--- config.mk ---
export PLATFORM = ihp-sg13g2
export DESIGN_NAME = rst_sequencer
export DESIGN_NICKNAME = d
export VERILOG_FILES = /design/src/rtl/rst_seq_pkg.sv /design/src/rtl/rst_sync.sv /design/src/rtl/rst_sequencer.sv
export SDC_FILE = /design/constraint.sdc
export NUM_CORES = 1
export LEC_CHECK = 0
export BUFFER_PORTS_ARGS = -buffer_cell sg13g2_buf_2
export CAP_MARGIN = 40
export CORE_ASPECT_RATIO = 1.2
export CORE_MARGIN = 20
export CORE_UTILIZATION = 35
export CTS_CLUSTER_DIAMETER = 30
export DETAILED_ROUTE_END_ITERATION = 7
export PLACE_DENSITY = 0.53
export SYNTH_ARGS = -nofsm -noshare
export SYNTH_HDL_FRONTEND = slang
export SYNTH_SLANG_ARGS = --single-unit
--- constraint.sdc ---
create_clock -name clock -period 0.91 [get_ports clock]
set_input_delay 0.091 -clock clock [delete_from_list [all_inputs] [get_ports clock]]
set_output_delay 0.091 -clock clock [all_outputs]
set_load 0.01 [all_outputs]
--- src/rtl/rst_seq_pkg.sv ---
// Shared definitions for the reset sequencer: FSM state encoding, default
// parameter values and the counter width helper.
package rst_seq_pkg;

  typedef enum logic [2:0] {
    ST_ASSERT  = 3'd0,
    ST_STABLE  = 3'd1,
    ST_HOLD    = 3'd2,
    ST_RELEASE = 3'd3,
    ST_RUN     = 3'd4
  } seq_state_e;

  localparam int DEF_N_CH        = 3;
  localparam int DEF_SYNC_STAGES = 2;
  localparam int DEF_LOCK_STABLE = 64;
  localparam int DEF_HOLD_CYCLES = 1024;
  localparam int DEF_STEP_CYCLES = 16;

  // One counter serves every timed phase, so it is sized for the longest one.
  function automatic int cnt_width(input int a, input int b, input int c);
    int m;
    m = a;
    if (b > m) m = b;
    if (c > m) m = c;
    return $clog2(m + 1);
  endfunction

endpackage

--- src/rtl/rst_sync.sv ---
// Single-bit multi-flop synchronizer with synchronous reset; used to bring
// the asynchronous lock and pushbutton inputs into the clock domain.
module rst_sync #(
  parameter int STAGES = 2
) (
  input  logic clock,
  input  logic reset,
  input  logic d,
  output logic q
);

  logic [STAGES-1:0] sync_q;

  // Shift the raw input through the chain; reset clears every stage.
  // NOTE: synchronizer flops are reset to 0 so "good" cannot be seen until
  // the input has been observed for the full chain depth after reset.
  always_ff @(posedge clock) begin
    if (reset) sync_q <= '0;
    else       sync_q <= {sync_q[STAGES-2:0], d};
  end

  assign q = sync_q[STAGES-1];

endmodule

--- src/rtl/rst_sequencer.sv ---
// Power-on / pushbutton reset sequencer: waits for a stable PLL lock and
// released external reset, holds all channels in reset, then releases them
// one at a time in index order.
// Optional feature: define RST_SEQ_SOFTRST_EN to add the sw_rst_req input,
// which re-enters the hold phase from RUN without re-checking stability.
module rst_sequencer
  import rst_seq_pkg::*;
#(
  parameter int N_CH        = DEF_N_CH,
  parameter int SYNC_STAGES = DEF_SYNC_STAGES,
  parameter int LOCK_STABLE = DEF_LOCK_STABLE,
  parameter int HOLD_CYCLES = DEF_HOLD_CYCLES,
  parameter int STEP_CYCLES = DEF_STEP_CYCLES
) (
  input  logic            clock,
  input  logic            reset,
  input  logic            pll_locked,
  input  logic            ext_rst_n,
`ifdef RST_SEQ_SOFTRST_EN
  input  logic            sw_rst_req,
`endif
  output logic [N_CH-1:0] rst_n,
  output logic            seq_done,
  output logic [2:0]      state
);

  localparam int CNT_W = cnt_width(LOCK_STABLE, HOLD_CYCLES, STEP_CYCLES);
  localparam logic [CNT_W-1:0] LOCK_TC = CNT_W'(LOCK_STABLE - 1);
  localparam logic [CNT_W-1:0] HOLD_TC = CNT_W'(HOLD_CYCLES - 1);
  localparam logic [CNT_W-1:0] STEP_TC = CNT_W'(STEP_CYCLES - 1);

  logic             pll_sync;
  logic             ext_sync;
  logic             good;

  seq_state_e       state_q, state_d;
  logic [CNT_W-1:0] cnt_q, cnt_d;
  logic [N_CH-1:0]  rst_n_q, rst_n_d;
  logic             done_q, done_d;
  logic [N_CH-1:0]  rst_n_next_rel;

  rst_sync #(.STAGES(SYNC_STAGES)) u_sync_pll (
    .clock (clock),
    .reset (reset),
    .d     (pll_locked),
    .q     (pll_sync)
  );

  rst_sync #(.STAGES(SYNC_STAGES)) u_sync_ext (
    .clock (clock),
    .reset (reset),
    .d     (ext_rst_n),
    .q     (ext_sync)
  );

  assign good = pll_sync & ext_sync;

  // Next release pattern: shift in one more 1 above the already released bits.
  assign rst_n_next_rel = (rst_n_q << 1) | N_CH'(1);

  // State, counter and registered outputs.
  // NOTE: sequential state uses non-blocking assignments only, so every flop
  // samples the pre-edge value of its neighbours.
  always_ff @(posedge clock) begin
    if (reset) begin
      state_q <= ST_ASSERT;
      cnt_q   <= '0;
      rst_n_q <= '0;
      done_q  <= 1'b0;
    end else begin
      state_q <= state_d;
      cnt_q   <= cnt_d;
      rst_n_q <= rst_n_d;
      done_q  <= done_d;
    end
  end

  // Next-state and next-output logic; a fault always takes priority.
  // NOTE: every target gets a default first so no path leaves a latch.
  always_comb begin
    state_d = state_q;
    cnt_d   = cnt_q;
    rst_n_d = rst_n_q;
    done_d  = done_q;

    if (state_q != ST_ASSERT && !good) begin
      state_d = ST_ASSERT;
      cnt_d   = '0;
      rst_n_d = '0;
      done_d  = 1'b0;
    end else begin
      case (state_q)
        ST_ASSERT: begin
          cnt_d   = '0;
          rst_n_d = '0;
          done_d  = 1'b0;
          if (good) state_d = ST_STABLE;
        end

        ST_STABLE: begin
          if (cnt_q >= LOCK_TC) begin
            state_d = ST_HOLD;
            cnt_d   = '0;
          end else begin
            cnt_d = cnt_q + CNT_W'(1);
          end
        end

        ST_HOLD: begin
          if (cnt_q >= HOLD_TC) begin
            cnt_d   = '0;
            rst_n_d = rst_n_next_rel;
            if (&rst_n_next_rel) begin
              state_d = ST_RUN;
              done_d  = 1'b1;
            end else begin
              state_d = ST_RELEASE;
            end
          end else begin
            cnt_d = cnt_q + CNT_W'(1);
          end
        end

        ST_RELEASE: begin
          if (cnt_q >= STEP_TC) begin
            cnt_d   = '0;
            rst_n_d = rst_n_next_rel;
            if (&rst_n_next_rel) begin
              state_d = ST_RUN;
              done_d  = 1'b1;
            end
          end else begin
            cnt_d = cnt_q + CNT_W'(1);
          end
        end

        ST_RUN: begin
          cnt_d = '0;
`ifdef RST_SEQ_SOFTRST_EN
          if (sw_rst_req) begin
            state_d = ST_HOLD;
            rst_n_d = '0;
            done_d  = 1'b0;
          end
`endif
        end

        default: begin
          state_d = ST_ASSERT;
          cnt_d   = '0;
          rst_n_d = '0;
          done_d  = 1'b0;
        end
      endcase
    end
  end

  assign rst_n    = rst_n_q;
  assign seq_done = done_q;
  assign state    = state_q;

endmodule
# After elaboration in Yosys (flattened, before gate mapping)
# Cells that the tools add are included.
# W data, S select, Z words.
# classes
n_addsub	1
magnitude_cmp	3
eq_ne	9
n_mux	18
n_bitwise	3
reduce_logical	9
# op_table
operator	count
$mux W11	3
$pmux W11 S3	1
$mux W3	8
$pmux W3 S5	1
$add A11 B1 Y11 const B	1
$ge A11 B10 Y1 const B	1
$ge A11 B4 Y1 const B	1
$ge A11 B6 Y1 const B	1
$ne A2 B2 Y1 const B	5
$pmux W3 S3	1
$eq A3 B2 Y1 const B	2
$reduce_and A6 Y1	1
$reduce_or A2 Y1	2
$eq A3 B1 Y1 const B	1
$eq A3 B3 Y1 const B	1
$logic_not A3 Y1	1
$mux W1	3
$pmux W1 S3	1
$reduce_and A3 Y1	1
$reduce_bool A3 Y1	1
$not A1 Y1	2
$reduce_and A2 Y1	1
$and A1 B1 Y1	1
$logic_and A1 B1 Y1	1
$logic_not A1 Y1	1
# word_totals
regBits	22
input_bits	4
elab_cells	49

# Depth between registers and ports, before layout
# Gate-level depths: netlist of run 1.
# depth
ltp_word	4
ltp_mapped	6
mapped_depth_nobuf	5

# By module
# Synthesis of run 1 repeated with hierarchy kept, for this count alone.
# hier_totals
cells_unflattened	112
area_unflattened_um2	1954.0
# modules_own_cells
mod	instances	cells_each	area_per_inst_um2	seq_area_each_um2
rst_sequencer	1	102	1707.3	832.8
rst_sync	2	5	123.4	98.0

# Worst setup path after synthesis of run 1
# Ideal clock, no wire load.
# synth_path
path_kind	reg2reg
startpoint	reg cnt_q[6]
endpoint	reg state_q[0], in the netlist state[0]
arrival_ns	0.843
t_required_ns	0.792
setup_slack_ns	-0.051
stages_incl_launch_ff	6
n_path_buf	0
period_less_slack_ns	0.961
cell_sequence	dfrbpq_1 -> nand4_1 -> or4_1 -> nand3_1 -> and4_1 -> mux2_1
# synth_between
elab_chain_cells	3
word_cells_on_any_way	7
cone_classes	order compare: 3; eq/ne: 3; reduce/logical: 1
# synth_lines
item	line_no	source
start: declaration	rst_sequencer.sv:37	logic [CNT_W-1:0] cnt_q, cnt_d;
start signal: assignment	rst_sequencer.sv:72	cnt_q <= cnt_d;
$ge A11 B4 Y1 (tied with other cells)	rst_sequencer.sv:125	if (cnt_q >= STEP_TC) begin
$ne A2 B2 Y1 (no source line)	n/a	
$reduce_and A6 Y1 (no source line) *	n/a	
end signal: assignment	rst_sequencer.sv:71	state_q <= state_d;
end: declaration	rst_sequencer.sv:36	seq_state_e state_q, state_d;
# Mark *: on every way between the ends. The rest lies on a longest branch, timed or not.
# A chain may end at the register's enable or synchronous reset.

# Worst setup path after layout of run 1
# layout_path
startpoint	reg cnt_q[3]
endpoint	reg state_q[1], in the netlist state[1]
# Same word-level chain as after synthesis.

==> results of run 1 <==
-- layout by cell type, fill, tap and decap left out, drive strengths merged --
cell    instances
buf            60
nor4            3
xor2            5
mux2            5
xnor2           6
dfrbpq         21
nand2          12
and4            3
a21o            1
a21oi           5
or2             1
or3             2
nor2b           5
nand3           3
o21ai           3
a22oi           3
inv             8
nand2b          2
nand4           2
and2            4
nor2           14
nor3            5
and3            5
tiehi          21
or4             1
-- worst reg2reg max path, delay by kind of cell (launching register included) --
kind	cells	stage delay, ns
and+or+nand+nor	3	0.38
DFF	1	0.21
AOI/OAI and AO/OA	1	0.18
muxes	1	0.16
-- timing repair --
item	CTS	global route
hold endpoints to repair	0	0
cloned	0	0
endpoints found under the setup margin	17	17
pin swaps	20	9
resized for setup	8	11
setup buffers	4	3
-- metal layers --
metal / share of wire / track usage / vias to the layer above
Metal1: - / - / 564
Metal2: 0.56 / 0.103 / 445
Metal3: 0.42 / 0.0599 / 25
Metal4: 0.015 / 0 / 6
Metal5: 0.0070 / 0 / -
-- through the flow --
step	hold WS (ns)	utilization	cell area, um^2	instances
floorplan	0.144	-	2250	139
global placement	0.244	0.467	2580	186
detailed placement	0.247	0.467	2580	186
CTS	0.0406	0.496	2740	198
global route	0.0363	0.505	2790	200
finish	0.0459	0.505	2790	200
-- power by group --
| part | switching, mW | internal [mW] | total, mW |
|---|---|---|---|
| Clock | 0.219 | 0.212 | 0.431 |
| Combinational | 0.0233 | 0.0168 | 0.0401 |
| Sequential | 0.00226 | 1.26 | 1.26 |
| Total | 0.244 | 1.49 | 1.73 |
-- final timing paths --
check / startpoint / slack [ns] / end
hold / removal: ext_rst_n / 0.05 / u_sync_ext.sync_q[0]$_SDFF_PP0_
setup reg to reg: cnt_q[3]$_SDFF_PP0_ / -0.15 / state[1]$_SDFFE_PP0P_
setup / recovery: cnt_q[3]$_SDFF_PP0_ / -0.15 / state[1]$_SDFFE_PP0P_
hold reg to reg: u_sync_pll.sync_q[0]$_SDFF_PP0_ / 0.25 / u_sync_pll.sync_q[1]$_SDFF_PP0_
-- state kept, by name (all words and copies together), names as in the netlist --
name               count
cnt_q                 10
rst_n                  3
state                  3
u_sync_ext.sync_q      2
u_sync_pll.sync_q      2
seq_done               1
-- kinds of logic (layout without fill, tap and decap cells) --
group / after synthesis / after routing / share of synthesized area
mux: 5 / 5 / 0.0440
other cells: 1 / 21 / 0.00352
simple gates: 62 / 62 / 0.285
compound gates: 12 / 12 / 0.0598
buf+inv: 7 / 68 / 0.0317
xor+xnor: 11 / 11 / 0.0774
flops: 21 / 21 / 0.499
-- cell type report --
| type | instances | area, um^2 | share of cell area |
|---|---|---|---|
| clock buffers | 5 | 72.6 | 0.0260 |
| clock inverters | 3 | 16.3 | 0.00585 |
| inverters | 5 | 27.2 | 0.00975 |
| multi-input cells | 90 | 1050 | 0.376 |
| flip-flops and latches | 21 | 1050 | 0.376 |
| tie cells | 21 | 152 | 0.0546 |
| repair buffers | 55 | 425 | 0.152 |
==> impl_results.html, run 1 <==
<table>
<tr><th>Metric</th><th>Value</th></tr>
<tr><th colspan="2">Synth</th></tr>
<tr><td>Average footprint of a synthesized cell</td><td>17.3 um^2</td></tr>
<tr><td>Commonest cells in the synthesized netlist</td><td>dfrbpq_1, nor2_1, nand2_1, xnor2_1</td></tr>
<tr><td>Count leader, synth</td><td>dfrbpq_1</td></tr>
<tr><td>Flip-flop and latch count after synthesis</td><td>21</td></tr>
<tr><td>Library cell occupying the most area in the post-synthesis netlist</td><td>dfrbpq_1</td></tr>
<tr><td>Most used flip-flop cell after synthesis</td><td>dfrbpq_1</td></tr>
<tr><td>Post-synthesis cell area</td><td>2060 um^2</td></tr>
<tr><td>Count of cell types in the netlist</td><td>31</td></tr>
<tr><td>Area share of the largest cell type after synthesis</td><td>0.499</td></tr>
<tr><td>Synth warn</td><td>1</td></tr>
<tr><td>Post-synthesis cell count</td><td>119</td></tr>
<tr><td>Share of the yosys chip area belonging to registers</td><td>0.499</td></tr>
<tr><td>Top area cells in the synthesized netlist</td><td>dfrbpq_1, mux2_1, nor2_1</td></tr>
<tr><th colspan="2">Global route</th></tr>
<tr><td>Gr usage total</td><td>0.0394</td></tr>
<tr><td>Largest net degree at the start of global routing</td><td>9</td></tr>
<tr><td>Via count of the first global-routing pass</td><td>1076</td></tr>
<tr><td>Total congestion overflow</td><td>0</td></tr>
<tr><td>Number of antenna violations at the first check in global routing</td><td>0</td></tr>
<tr><td>Global-route wire length before repair</td><td>6.07 mm</td></tr>
<tr><th colspan="2">Cells and area</th></tr>
<tr><td>Area growth from synthesis to layout</td><td>35.3%</td></tr>
<tr><td>Number of fill cells</td><td>350</td></tr>
<tr><td>Net count reported at finish</td><td>203</td></tr>
<tr><td>Fraction of layout instances using a drive strength above 1</td><td>0.270</td></tr>
<tr><td>Ant diodes</td><td>0</td></tr>
<tr><th colspan="2">Timing</th></tr>
<tr><td>Pin slew with the least headroom to its limit</td><td>0.231 ns</td></tr>
<tr><td>Number of max-fanout violations in the final report</td><td>0</td></tr>
<tr><td>Fin Setup TNS</td><td>-1.58 ns</td></tr>
<tr><td>Max Slew Vio Count</td><td>0</td></tr>
<tr><td>Post-route clock skew</td><td>0.00620 ns</td></tr>
<tr><td>Hold Fails Final Rpt</td><td>0</td></tr>
<tr><td>Final Cycle Share</td><td>1.16</td></tr>
<tr><td>Slack of the critical path</td><td>-0.146 ns</td></tr>
<tr><td>Fin crit period</td><td>1.06 ns</td></tr>
<tr><td>Max-Slew Margin vs Limit</td><td>0.908</td></tr>
<tr><td>Maximum frequency from static timing analysis</td><td>947 MHz</td></tr>
<tr><td>Number of failing setup endpoints in the final timing report</td><td>17</td></tr>
<tr><td>RSZ-0062 raised after global routing</td><td>yes</td></tr>
<tr><th colspan="2">Pwr</th></tr>
<tr><td>Total power per unit cell area</td><td>620 nW/um^2</td></tr>
<tr><td>Leakage dissipation</td><td>177 nW</td></tr>
<tr><td>Worst voltage drop across the vdd grid</td><td>0.00410 V</td></tr>
<tr><td>Power after layout</td><td>1.73 mW</td></tr>
<tr><th colspan="2">Die</th></tr>
<tr><td>Tap cell instance count</td><td>0</td></tr>
<tr><td>Core area</td><td>5520 um^2</td></tr>
<tr><td>Top-level I/O count</td><td>11</td></tr>
<tr><td>Die width</td><td>110 um</td></tr>
<tr><td>Cell row count</td><td>21</td></tr>
<tr><td>Initial cell density of the core</td><td>0.373</td></tr>
<tr><td>Area enclosed by the die boundary</td><td>13700 um^2</td></tr>
<tr><td>Die Y</td><td>124 um</td></tr>
<tr><th colspan="2">Clocking</th></tr>
<tr><td>Buffer type at the clock tree root</td><td>buf_4</td></tr>
<tr><td>Longest Clk Path Bufs</td><td>2</td></tr>
<tr><td>CTS sink count</td><td>21</td></tr>
<tr><td>CTS H-tree lvls</td><td>2</td></tr>
<tr><td>TritonCTS clock tree</td><td>done</td></tr>
<tr><td>Hold Buf Count CTS</td><td>0</td></tr>
<tr><td>TritonCTS buffer count</td><td>5</td></tr>
<tr><td>Post-CTS clock slew at the launch and capture registers of the worst setup and hold paths</td><td>0.05 ns</td></tr>
<tr><td>Latest clock arrival within the worst-skew pair</td><td>0.20 ns</td></tr>
<tr><th colspan="2">Job</th></tr>
<tr><td>Total of max-cap violations</td><td>0</td></tr>
<tr><th colspan="2">Detailed routing</th></tr>
<tr><td>Initial drt markers</td><td>25</td></tr>
<tr><td>Count of antenna-violating nets left after detailed routing</td><td>0</td></tr>
<tr><td>Residual DRC</td><td>0</td></tr>
<tr><td>Length of the first detailed-routing pass in iterations</td><td>4</td></tr>
<tr><td>Post-Route WL</td><td>3.57 mm</td></tr>
<tr><td>Sum of Metal3 wire segment lengths after detailed routing</td><td>1.51 mm</td></tr>
<tr><td>Count of vias placed by the detailed router</td><td>1040</td></tr>
<tr><td>Post-DR vias/cell</td><td>5.20</td></tr>
<tr><td>Wire length on Metal4</td><td>55 um</td></tr>
<tr><td>Wire length on Metal2</td><td>1.99 mm</td></tr>
<tr><td>Post-DR wirelength/cell</td><td>17.9 um</td></tr>
<tr><th colspan="2">Worst setup path</th></tr>
<tr><td>Maximum cell stage delay along the critical path</td><td>0.21 ns</td></tr>
<tr><td>Crit path buffers/inverters</td><td>0</td></tr>
<tr><td>Worst Setup End Kind</td><td>flip-flop</td></tr>
<tr><td>Series of cell instances along the critical path</td><td>and4_2 &gt; nor4_2 &gt; o21ai_1 &gt; nand3_1 &gt; mux2_1</td></tr>
<tr><td>Slowest cell on the critical path</td><td>dfrbpq_2</td></tr>
<tr><td>Cell count of the worst reg-to-reg path</td><td>5</td></tr>
<tr><td>Worst setup SP type</td><td>flip-flop</td></tr>
<tr><td>Kind of cell with the highest combined delay on the critical path</td><td>simple AND/OR/NAND/NOR gates</td></tr>
<tr><td>Setup Crit Path Kind</td><td>reg2reg</td></tr>
<tr><td>Max Fanout on Critical Path</td><td>4</td></tr>
<tr><td>Stages on the worst setup path</td><td>5</td></tr>
<tr><td>WP data arrival</td><td>1.13 ns</td></tr>
<tr><td>Worst endpoint required time</td><td>0.99 ns</td></tr>
<tr><th colspan="2">Status</th></tr>
<tr><td>Result of the run</td><td>finished, violations left</td></tr>
<tr><td>Failing checks</td><td>negative setup slack</td></tr>
<tr><th colspan="2">Placed design</th></tr>
<tr><td>Dpl hpwl</td><td>2.75 mm</td></tr>
<tr><td>Pre-CTS setup slack</td><td>-0.129 ns</td></tr>
<tr><td>Placer Congestion</td><td>0.472</td></tr>
<tr><td>Number of port buffers</td><td>10</td></tr>
<tr><th colspan="2">Worst hold path</th></tr>
<tr><td>Worst hold path type</td><td>in2reg</td></tr>
<tr><td>Worst hold path cell count</td><td>2</td></tr>
</table>
Power figures use the tool's default switching activity.
==> run 2, diff against run 1 <==
- PLACE_DENSITY: 0.53 -> 0.51
- clock period: 0.91 -> 1.1 ns (I/O delays scaled with it)
==> impl_results.html, run 2 (synthesis gave the netlist of run 1 again) <==
<table>
<tr><th>Metric</th><th>Value</th></tr>
<tr><th colspan="2">Detailed routing</th></tr>
<tr><td>Wire length on Metal4</td><td>109 um (+98%)</td></tr>
<tr><td>Length of the first detailed-routing pass in iterations</td><td>4 (unchanged)</td></tr>
<tr><td>Count of vias placed by the detailed router</td><td>873 (-16%)</td></tr>
<tr><td>Count of antenna-violating nets left after detailed routing</td><td>0 (unchanged)</td></tr>
<tr><td>Residual DRC</td><td>0 (unchanged)</td></tr>
<tr><td>Post-Route WL</td><td>3.38 mm (-5.3%)</td></tr>
<tr><td>Initial drt markers</td><td>33 (+32%)</td></tr>
<tr><td>Post-DR vias/cell</td><td>5.23 (+0.53%)</td></tr>
<tr><td>Post-DR wirelength/cell</td><td>20.3 um (+13%)</td></tr>
<tr><td>Wire length on Metal2</td><td>1.96 mm (-1.3%)</td></tr>
<tr><td>Sum of Metal3 wire segment lengths after detailed routing</td><td>1.31 mm (-13%)</td></tr>
<tr><th colspan="2">Cells and area</th></tr>
<tr><td>Area growth from synthesis to layout</td><td>20.1%</td></tr>
<tr><td>Number of fill cells</td><td>358 (+2.3%)</td></tr>
<tr><td>Biggest register</td><td>cnt_q</td></tr>
<tr><td>Flip-flop count of the largest register after layout</td><td>10 (unchanged)</td></tr>
<tr><td>Final Util</td><td>0.449 (-0.0565)</td></tr>
<tr><td>Net count reported at finish</td><td>170 (-16%)</td></tr>
<tr><td>Ant diodes</td><td>0 (unchanged)</td></tr>
<tr><td>Post-route cell area</td><td>2480 um^2 (-11%)</td></tr>
<tr><td>Commonest non-fill, non-tap cell in the layout</td><td>tiehi</td></tr>
<tr><td>Leading cell types in the layout, fill and taps excluded</td><td>tiehi, dfrbpq_1, nor2_1, buf_2</td></tr>
<tr><td>Fraction of layout instances using a drive strength above 1</td><td>0.210 (-0.0604)</td></tr>
<tr><th colspan="2">Die</th></tr>
<tr><td>Area enclosed by the die boundary</td><td>13700 um^2 (unchanged)</td></tr>
<tr><td>Top-level I/O count</td><td>11 (unchanged)</td></tr>
<tr><td>Die Y</td><td>124 um (unchanged)</td></tr>
<tr><td>Die width</td><td>110 um (unchanged)</td></tr>
<tr><td>Cell row count</td><td>21 (unchanged)</td></tr>
<tr><td>Tap cell instance count</td><td>0 (unchanged)</td></tr>
<tr><td>Core area</td><td>5520 um^2 (unchanged)</td></tr>
<tr><td>Initial cell density of the core</td><td>0.373 (unchanged)</td></tr>
<tr><th colspan="2">Placed design</th></tr>
<tr><td>Post-placement cell area</td><td>2340 um^2 (-9.1%)</td></tr>
<tr><td>Dpl hpwl</td><td>2.62 mm (-4.6%)</td></tr>
<tr><td>Placer Congestion</td><td>0.470 (-0.38%)</td></tr>
<tr><td>Number of port buffers</td><td>10 (unchanged)</td></tr>
<tr><th colspan="2">Global route</th></tr>
<tr><td>Total congestion overflow</td><td>0 (unchanged)</td></tr>
<tr><td>Global-route wire length before repair</td><td>5.54 mm (-8.7%)</td></tr>
<tr><td>Number of antenna violations at the first check in global routing</td><td>0 (unchanged)</td></tr>
<tr><td>Gr usage total</td><td>0.0378 (-0.00165)</td></tr>
<tr><td>Via count of the first global-routing pass</td><td>942 (-12%)</td></tr>
<tr><td>Largest net degree at the start of global routing</td><td>9 (unchanged)</td></tr>
<tr><th colspan="2">Worst setup path</th></tr>
<tr><td>Worst setup SP type</td><td>flip-flop</td></tr>
<tr><td>Terminus of the critical flop-to-flop path</td><td>state[1]$_SDFFE_PP0P_</td></tr>
<tr><td>Worst Setup End Kind</td><td>flip-flop</td></tr>
<tr><td>Setup Crit Path Kind</td><td>reg2reg</td></tr>
<tr><td>Worst endpoint required time</td><td>1.18 ns (+0.19 ns)</td></tr>
<tr><td>Worst reg2reg setup slack</td><td>0.05 ns (+0.20 ns)</td></tr>
<tr><td>Startpoint of the lowest-slack register-to-register path</td><td>cnt_q[2]$_SDFF_PP0_</td></tr>
<tr><td>Cell count of the worst reg-to-reg path</td><td>5 (unchanged)</td></tr>
<tr><td>Max Fanout on Critical Path</td><td>4 (unchanged)</td></tr>
<tr><td>WP data arrival</td><td>1.12 ns (about the same)</td></tr>
<tr><th colspan="2">Timing</th></tr>
<tr><td>Worst hold slack across all endpoints</td><td>0.0636 ns (+0.0178 ns)</td></tr>
<tr><td>Fin crit period</td><td>1.05 ns (-0.0106 ns)</td></tr>
<tr><td>RSZ-0062 raised after global routing</td><td>yes</td></tr>
<tr><td>Final Cycle Share</td><td>0.951 (-0.210)</td></tr>
<tr><td>Number of failing setup endpoints in the final timing report</td><td>0 (-17)</td></tr>
<tr><td>Fin Setup TNS</td><td>0 ns (+1.58 ns)</td></tr>
<tr><td>Maximum frequency from static timing analysis</td><td>956 MHz (+1.0%)</td></tr>
<tr><td>Max-Slew Margin vs Limit</td><td>0.901 (-0.00704)</td></tr>
<tr><td>Hold Fails Final Rpt</td><td>0 (unchanged)</td></tr>
<tr><td>Number of max-fanout violations in the final report</td><td>0 (unchanged)</td></tr>
<tr><td>Post-route clock skew</td><td>0.00310 ns (-0.00311 ns)</td></tr>
<tr><td>Pin slew with the least headroom to its limit</td><td>0.248 ns (+0.0177 ns)</td></tr>
<tr><td>Max Slew Vio Count</td><td>0 (unchanged)</td></tr>
<tr><th colspan="2">Clocking</th></tr>
<tr><td>TritonCTS clock tree</td><td>done</td></tr>
<tr><td>CTS sink count</td><td>21 (unchanged)</td></tr>
<tr><td>Latest clock arrival within the worst-skew pair</td><td>0.19 ns (about the same)</td></tr>
<tr><td>CTS H-tree lvls</td><td>2 (unchanged)</td></tr>
<tr><td>Post-CTS clock slew at the launch and capture registers of the worst setup and hold paths</td><td>0.04 ns (about the same)</td></tr>
<tr><td>Buffer type at the clock tree root</td><td>buf_4</td></tr>
<tr><td>TritonCTS buffer count</td><td>5 (unchanged)</td></tr>
<tr><td>Longest Clk Path Bufs</td><td>2 (unchanged)</td></tr>
<tr><td>Hold Buf Count CTS</td><td>0 (unchanged)</td></tr>
<tr><th colspan="2">Pwr</th></tr>
<tr><td>Leakage dissipation</td><td>194 nW (+9.5%)</td></tr>
<tr><td>Worst voltage drop across the vdd grid</td><td>0.0103 V (+150%)</td></tr>
<tr><td>Total power per unit cell area</td><td>574 nW/um^2 (-7.3%)</td></tr>
<tr><th colspan="2">Worst hold path</th></tr>
<tr><td>Worst hold path cell count</td><td>2 (unchanged)</td></tr>
<tr><td>Launch point of the worst hold path</td><td>pll_locked</td></tr>
<tr><td>Worst hold path type</td><td>in2reg</td></tr>
<tr><td>Sink of the worst hold path</td><td>u_sync_pll.sync_q[0]$_SDFF_PP0_</td></tr>
<tr><th colspan="2">Status</th></tr>
<tr><td>Result of the run</td><td>complete, no violations</td></tr>
<tr><th colspan="2">Job</th></tr>
<tr><td>Total of max-cap violations</td><td>0 (unchanged)</td></tr>
</table>
==> run 2: changes by cell type in the layout (fill, tap and decap cells not counted), sizes merged <==
cell  before  now
buf       60   27
==> run 2: cell type report <==
class | count | area, um^2 | share of cell area
sequential | 21 | 1040 | 0.420
tie | 21 | 152 | 0.0615
clock buffer | 5 | 72.6 | 0.0293
inverter | 5 | 27.2 | 0.0110
timing repair buffer | 22 | 187 | 0.0754
multi-input combinational | 90 | 982 | 0.396
clock inverter | 3 | 16.3 | 0.00659
==> run 2: per-layer routing <==
metal,share of wire,vias to the layer above,GRT usage
Metal2,0.58,364,0.0995
Metal1,-,501,-
Metal5,0,-,0
Metal3,0.39,8,0.0549
Metal4,0.032,0,0.00278
==> run 2: where the power goes <==
part           switching [mW]  total, mW  internal, mW
clock network           0.177      0.353         0.176
logic                  0.0179     0.0300        0.0120
registers             0.00212       1.04          1.04
total                   0.197       1.42          1.23
==> run 2: how the worst max path moves through the flow <==
stage                        startpoint                     to  slack [ns]
detailed placement  cnt_q[0]$_SDFF_PP0_    cnt_q[9]$_SDFF_PP0_        0.04
global route        cnt_q[2]$_SDFF_PP0_  state[1]$_SDFFE_PP0P_       -0.01
floorplan           cnt_q[6]$_SDFF_PP0_  state[0]$_SDFFE_PP0P_        0.14
finish              cnt_q[2]$_SDFF_PP0_  state[1]$_SDFFE_PP0P_        0.05
global placement    cnt_q[0]$_SDFF_PP0_  state[1]$_SDFFE_PP0P_        0.03
CTS                 cnt_q[0]$_SDFF_PP0_    cnt_q[9]$_SDFF_PP0_        0.03
==> run 2: worst max-delay path, stage by stage, from the launching register on <==
cell and delay, ns:
dfrbpq_2 0.21, and4_2 0.21, nor4_2 0.04, o21ai_1 0.17, nand3_1 0.15, mux2_1 0.15
==> run 2: what timing repair did <==
| action | CTS | global route |
|---|---|---|
| setup buffers | 0 | 2 |
| gates resized for setup | 0 | 11 |
| setup endpoints to repair | 0 | 12 |
| endpoints found under the hold margin | 0 | 0 |
==> run 2: per-stage QoR <==
step	total power, mW	worst slack [ns]	cells
final	1.42	0.0543	167
after global placement	1.08	0.0316	157
after global routing	1.47	-0.0122	167
after CTS	1.44	0.0255	165
after detailed placement	1.08	0.0414	157
after floorplan	1.07	0.139	139
==> run 3, diff against run 2 <==
- BUFFER_PORTS_ARGS: -buffer_cell sg13g2_buf_2 -> unset
- DONT_BUFFER_PORTS: unset -> 1
- PLACE_DENSITY: 0.51 -> 0.48
==> impl_results.html, run 3 (synthesis gave the netlist of run 1 again) <==
<table>
<tr><th>Metric</th><th>Value</th></tr>
<tr><th colspan="2">Timing</th></tr>
<tr><td>Fin crit period</td><td>1.03 ns (-0.0115 ns)</td></tr>
<tr><td>Fin Setup TNS</td><td>0 ns (unchanged)</td></tr>
<tr><td>Final Cycle Share</td><td>0.940 (-0.0105)</td></tr>
<tr><td>Number of max-fanout violations in the final report</td><td>0 (unchanged)</td></tr>
<tr><td>Number of failing setup endpoints in the final timing report</td><td>0 (unchanged)</td></tr>
<tr><td>Max Slew Vio Count</td><td>0 (unchanged)</td></tr>
<tr><td>Hold Fails Final Rpt</td><td>0 (unchanged)</td></tr>
<tr><td>Max-Slew Margin vs Limit</td><td>0.909 (+0.00764)</td></tr>
<tr><td>Maximum frequency from static timing analysis</td><td>967 MHz (+1.1%)</td></tr>
<tr><td>Post-route clock skew</td><td>0.00116 ns (-0.00193 ns)</td></tr>
<tr><td>Pin slew with the least headroom to its limit</td><td>0.229 ns (-0.0192 ns)</td></tr>
<tr><td>RSZ-0062 raised after global routing</td><td>no</td></tr>
<tr><th colspan="2">Die</th></tr>
<tr><td>Initial cell density of the core</td><td>0.373 (unchanged)</td></tr>
<tr><td>Cell row count</td><td>21 (unchanged)</td></tr>
<tr><td>Area enclosed by the die boundary</td><td>13700 um^2 (unchanged)</td></tr>
<tr><td>Tap cell instance count</td><td>0 (unchanged)</td></tr>
<tr><td>Die width</td><td>110 um (unchanged)</td></tr>
<tr><td>Core area</td><td>5520 um^2 (unchanged)</td></tr>
<tr><td>Die Y</td><td>124 um (unchanged)</td></tr>
<tr><td>Top-level I/O count</td><td>11 (unchanged)</td></tr>
<tr><th colspan="2">Clocking</th></tr>
<tr><td>Longest Clk Path Bufs</td><td>2 (unchanged)</td></tr>
<tr><td>Post-CTS clock slew at the launch and capture registers of the worst setup and hold paths</td><td>0.04 ns (about the same)</td></tr>
<tr><td>Buffer type at the clock tree root</td><td>buf_4</td></tr>
<tr><td>TritonCTS buffer count</td><td>5 (unchanged)</td></tr>
<tr><td>Latest clock arrival within the worst-skew pair</td><td>0.19 ns (about the same)</td></tr>
<tr><td>CTS sink count</td><td>21 (unchanged)</td></tr>
<tr><td>TritonCTS clock tree</td><td>done</td></tr>
<tr><td>CTS H-tree lvls</td><td>2 (unchanged)</td></tr>
<tr><th colspan="2">Cells and area</th></tr>
<tr><td>Ant diodes</td><td>0 (unchanged)</td></tr>
<tr><td>Flip-flop count of the largest register after layout</td><td>10 (unchanged)</td></tr>
<tr><td>Area growth from synthesis to layout</td><td>20.1% (unchanged)</td></tr>
<tr><td>Leading cell types in the layout, fill and taps excluded</td><td>tiehi, buf_1, dfrbpq_1</td></tr>
<tr><td>Sequential standard cell area</td><td>1040 um^2 (unchanged)</td></tr>
<tr><td>Number of fill cells</td><td>349 (-2.5%)</td></tr>
<tr><td>Post-route cell area</td><td>2480 um^2 (unchanged)</td></tr>
<tr><td>Multi-input combinational cell area</td><td>982 um^2 (unchanged)</td></tr>
<tr><td>Fraction of layout instances using a drive strength above 1</td><td>0.138 (-0.0719)</td></tr>
<tr><td>Net count reported at finish</td><td>170 (unchanged)</td></tr>
<tr><td>Biggest register</td><td>cnt_q</td></tr>
<tr><td>Commonest non-fill, non-tap cell in the layout</td><td>tiehi</td></tr>
<tr><th colspan="2">Worst setup path</th></tr>
<tr><td>Setup Crit Path Kind</td><td>reg2reg</td></tr>
<tr><td>Max Fanout on Critical Path</td><td>6 (+2)</td></tr>
<tr><td>Cell count of the worst reg-to-reg path</td><td>4 (-1)</td></tr>
<tr><td>WP data arrival</td><td>1.11 ns (about the same)</td></tr>
<tr><td>Series of cell instances along the critical path</td><td>buf_1 &gt; nand3_1 &gt; nand2_2 &gt; mux2_1</td></tr>
<tr><td>Worst endpoint required time</td><td>1.17 ns (about the same)</td></tr>
<tr><td>Terminus of the critical flop-to-flop path</td><td>rst_n[2]$_SDFFE_PP0P_</td></tr>
<tr><td>Startpoint of the lowest-slack register-to-register path</td><td>state[1]$_SDFFE_PP0P_</td></tr>
<tr><td>Worst reg2reg setup slack</td><td>0.07 ns (about the same)</td></tr>
<tr><td>Worst setup SP type</td><td>flip-flop</td></tr>
<tr><td>Worst Setup End Kind</td><td>flip-flop</td></tr>
<tr><td>Slowest cell on the critical path</td><td>dfrbpq_1</td></tr>
<tr><td>Last element of the critical path</td><td>rst_n[2]$_SDFFE_PP0P_</td></tr>
<tr><td>Start point of the critical path</td><td>state[1]$_SDFFE_PP0P_</td></tr>
<tr><td>Maximum cell stage delay along the critical path</td><td>0.25 ns (+0.04 ns)</td></tr>
<tr><th colspan="2">Worst hold path</th></tr>
<tr><td>Worst hold path cell count</td><td>4 (+2)</td></tr>
<tr><td>Worst hold path type</td><td>in2reg</td></tr>
<tr><th colspan="2">Detailed routing</th></tr>
<tr><td>Post-DR wirelength/cell</td><td>20.1 um (-0.83%)</td></tr>
<tr><td>Count of vias placed by the detailed router</td><td>908 (+4.0%)</td></tr>
<tr><td>Initial drt markers</td><td>55 (+67%)</td></tr>
<tr><td>Count of antenna-violating nets left after detailed routing</td><td>0 (unchanged)</td></tr>
<tr><td>Post-Route WL</td><td>3.36 mm (-0.83%)</td></tr>
<tr><td>Residual DRC</td><td>0 (unchanged)</td></tr>
<tr><td>Length of the first detailed-routing pass in iterations</td><td>4 (unchanged)</td></tr>
<tr><td>Post-DR vias/cell</td><td>5.44 (+4.0%)</td></tr>
<tr><th colspan="2">Pwr</th></tr>
<tr><td>Worst voltage drop across the vdd grid</td><td>0.00315 V (-69%)</td></tr>
<tr><td>Leakage dissipation</td><td>196 nW (+1.1%)</td></tr>
<tr><td>Total power per unit cell area</td><td>573 nW/um^2 (-0.30%)</td></tr>
<tr><th colspan="2">Global route</th></tr>
<tr><td>Largest net degree at the start of global routing</td><td>9 (unchanged)</td></tr>
<tr><td>Total congestion overflow</td><td>0 (unchanged)</td></tr>
<tr><td>Global-route wire length before repair</td><td>5.44 mm (-1.8%)</td></tr>
<tr><td>Number of antenna violations at the first check in global routing</td><td>0 (unchanged)</td></tr>
<tr><td>Gr usage total</td><td>0.0374 (-0.000375)</td></tr>
<tr><td>Via count of the first global-routing pass</td><td>930 (-1.3%)</td></tr>
<tr><th colspan="2">Placed design</th></tr>
<tr><td>Dpl hpwl</td><td>2.72 mm (+3.7%)</td></tr>
<tr><td>Post-placement cell area</td><td>2290 um^2 (-2.1%)</td></tr>
<tr><td>Placer Congestion</td><td>0.474 (+0.77%)</td></tr>
<tr><td>Number of port buffers</td><td>0 (-10)</td></tr>
<tr><th colspan="2">Status</th></tr>
<tr><td>Result of the run</td><td>complete, no violations</td></tr>
<tr><th colspan="2">Job</th></tr>
<tr><td>Total of max-cap violations</td><td>0 (unchanged)</td></tr>
</table>
-- run 3: layout make-up --
cell class / instances / area share
clock inverters: 3 / 0.00659
tie cells: 21 / 0.0615
repair buffers: 22 / 0.0754
multi-input cells: 90 / 0.396
flip-flops and latches: 21 / 0.420
inverters: 5 / 0.0110
clock buffers: 5 / 0.0293
-- run 3: metal layers --
metal	vias up	wire length, um	global-route usage
Metal1	498	-	-
Metal4	0	121	0.00278
Metal2	400	1850	0.100
Metal3	10	1380	0.0531
Metal5	-	0	0
-- run 3: worst min path at each step --
stage / from / endpoint / slack [ns]
finish: reset / rst_n[0]$_SDFFE_PP0P_ / 0.16
global route: reset / state[0]$_SDFFE_PP0P_ / 0.18
CTS: reset / rst_n[0]$_SDFFE_PP0P_ / 0.19
detailed placement: reset / u_sync_pll.sync_q[0]$_SDFF_PP0_ / 0.17
global placement: reset / u_sync_ext.sync_q[0]$_SDFF_PP0_ / 0.17
floorplan: reset / u_sync_ext.sync_q[0]$_SDFF_PP0_ / 0.16
-- run 3: what timing repair did --
action                     CTS  global route
resized for setup            0            11
setup endpoints to repair    0            12
hold endpoints to repair     4             0
setup buffers                0             2
hold buffers                 3             0
-- run 3: critical path, delay by kind of cell (launching register included) --
kind | cells | cell delay [ns]
simple gates | 2 | 0.34
buf+inv | 1 | 0.15
flops | 1 | 0.25
mux | 1 | 0.18
-- run 3: power breakdown --
group	total (mW)	switching [mW]	internal [mW]
Sequential	1.04	0.00187	1.04
Clock	0.346	0.170	0.176
Combinational	0.0326	0.0173	0.0153
-- run 3: through the flow --
step,cells,utilization,hold slack [ns],worst slack [ns],total power [mW]
floorplan,139,-,0.163,0.139,1.07
global placement,154,0.415,0.166,0.0416,1.08
detailed placement,154,0.415,0.166,0.0277,1.08
CTS,165,0.440,0.186,0.0104,1.43
global route,167,0.449,0.182,0.00516,1.47
finish,167,0.449,0.162,0.0659,1.42
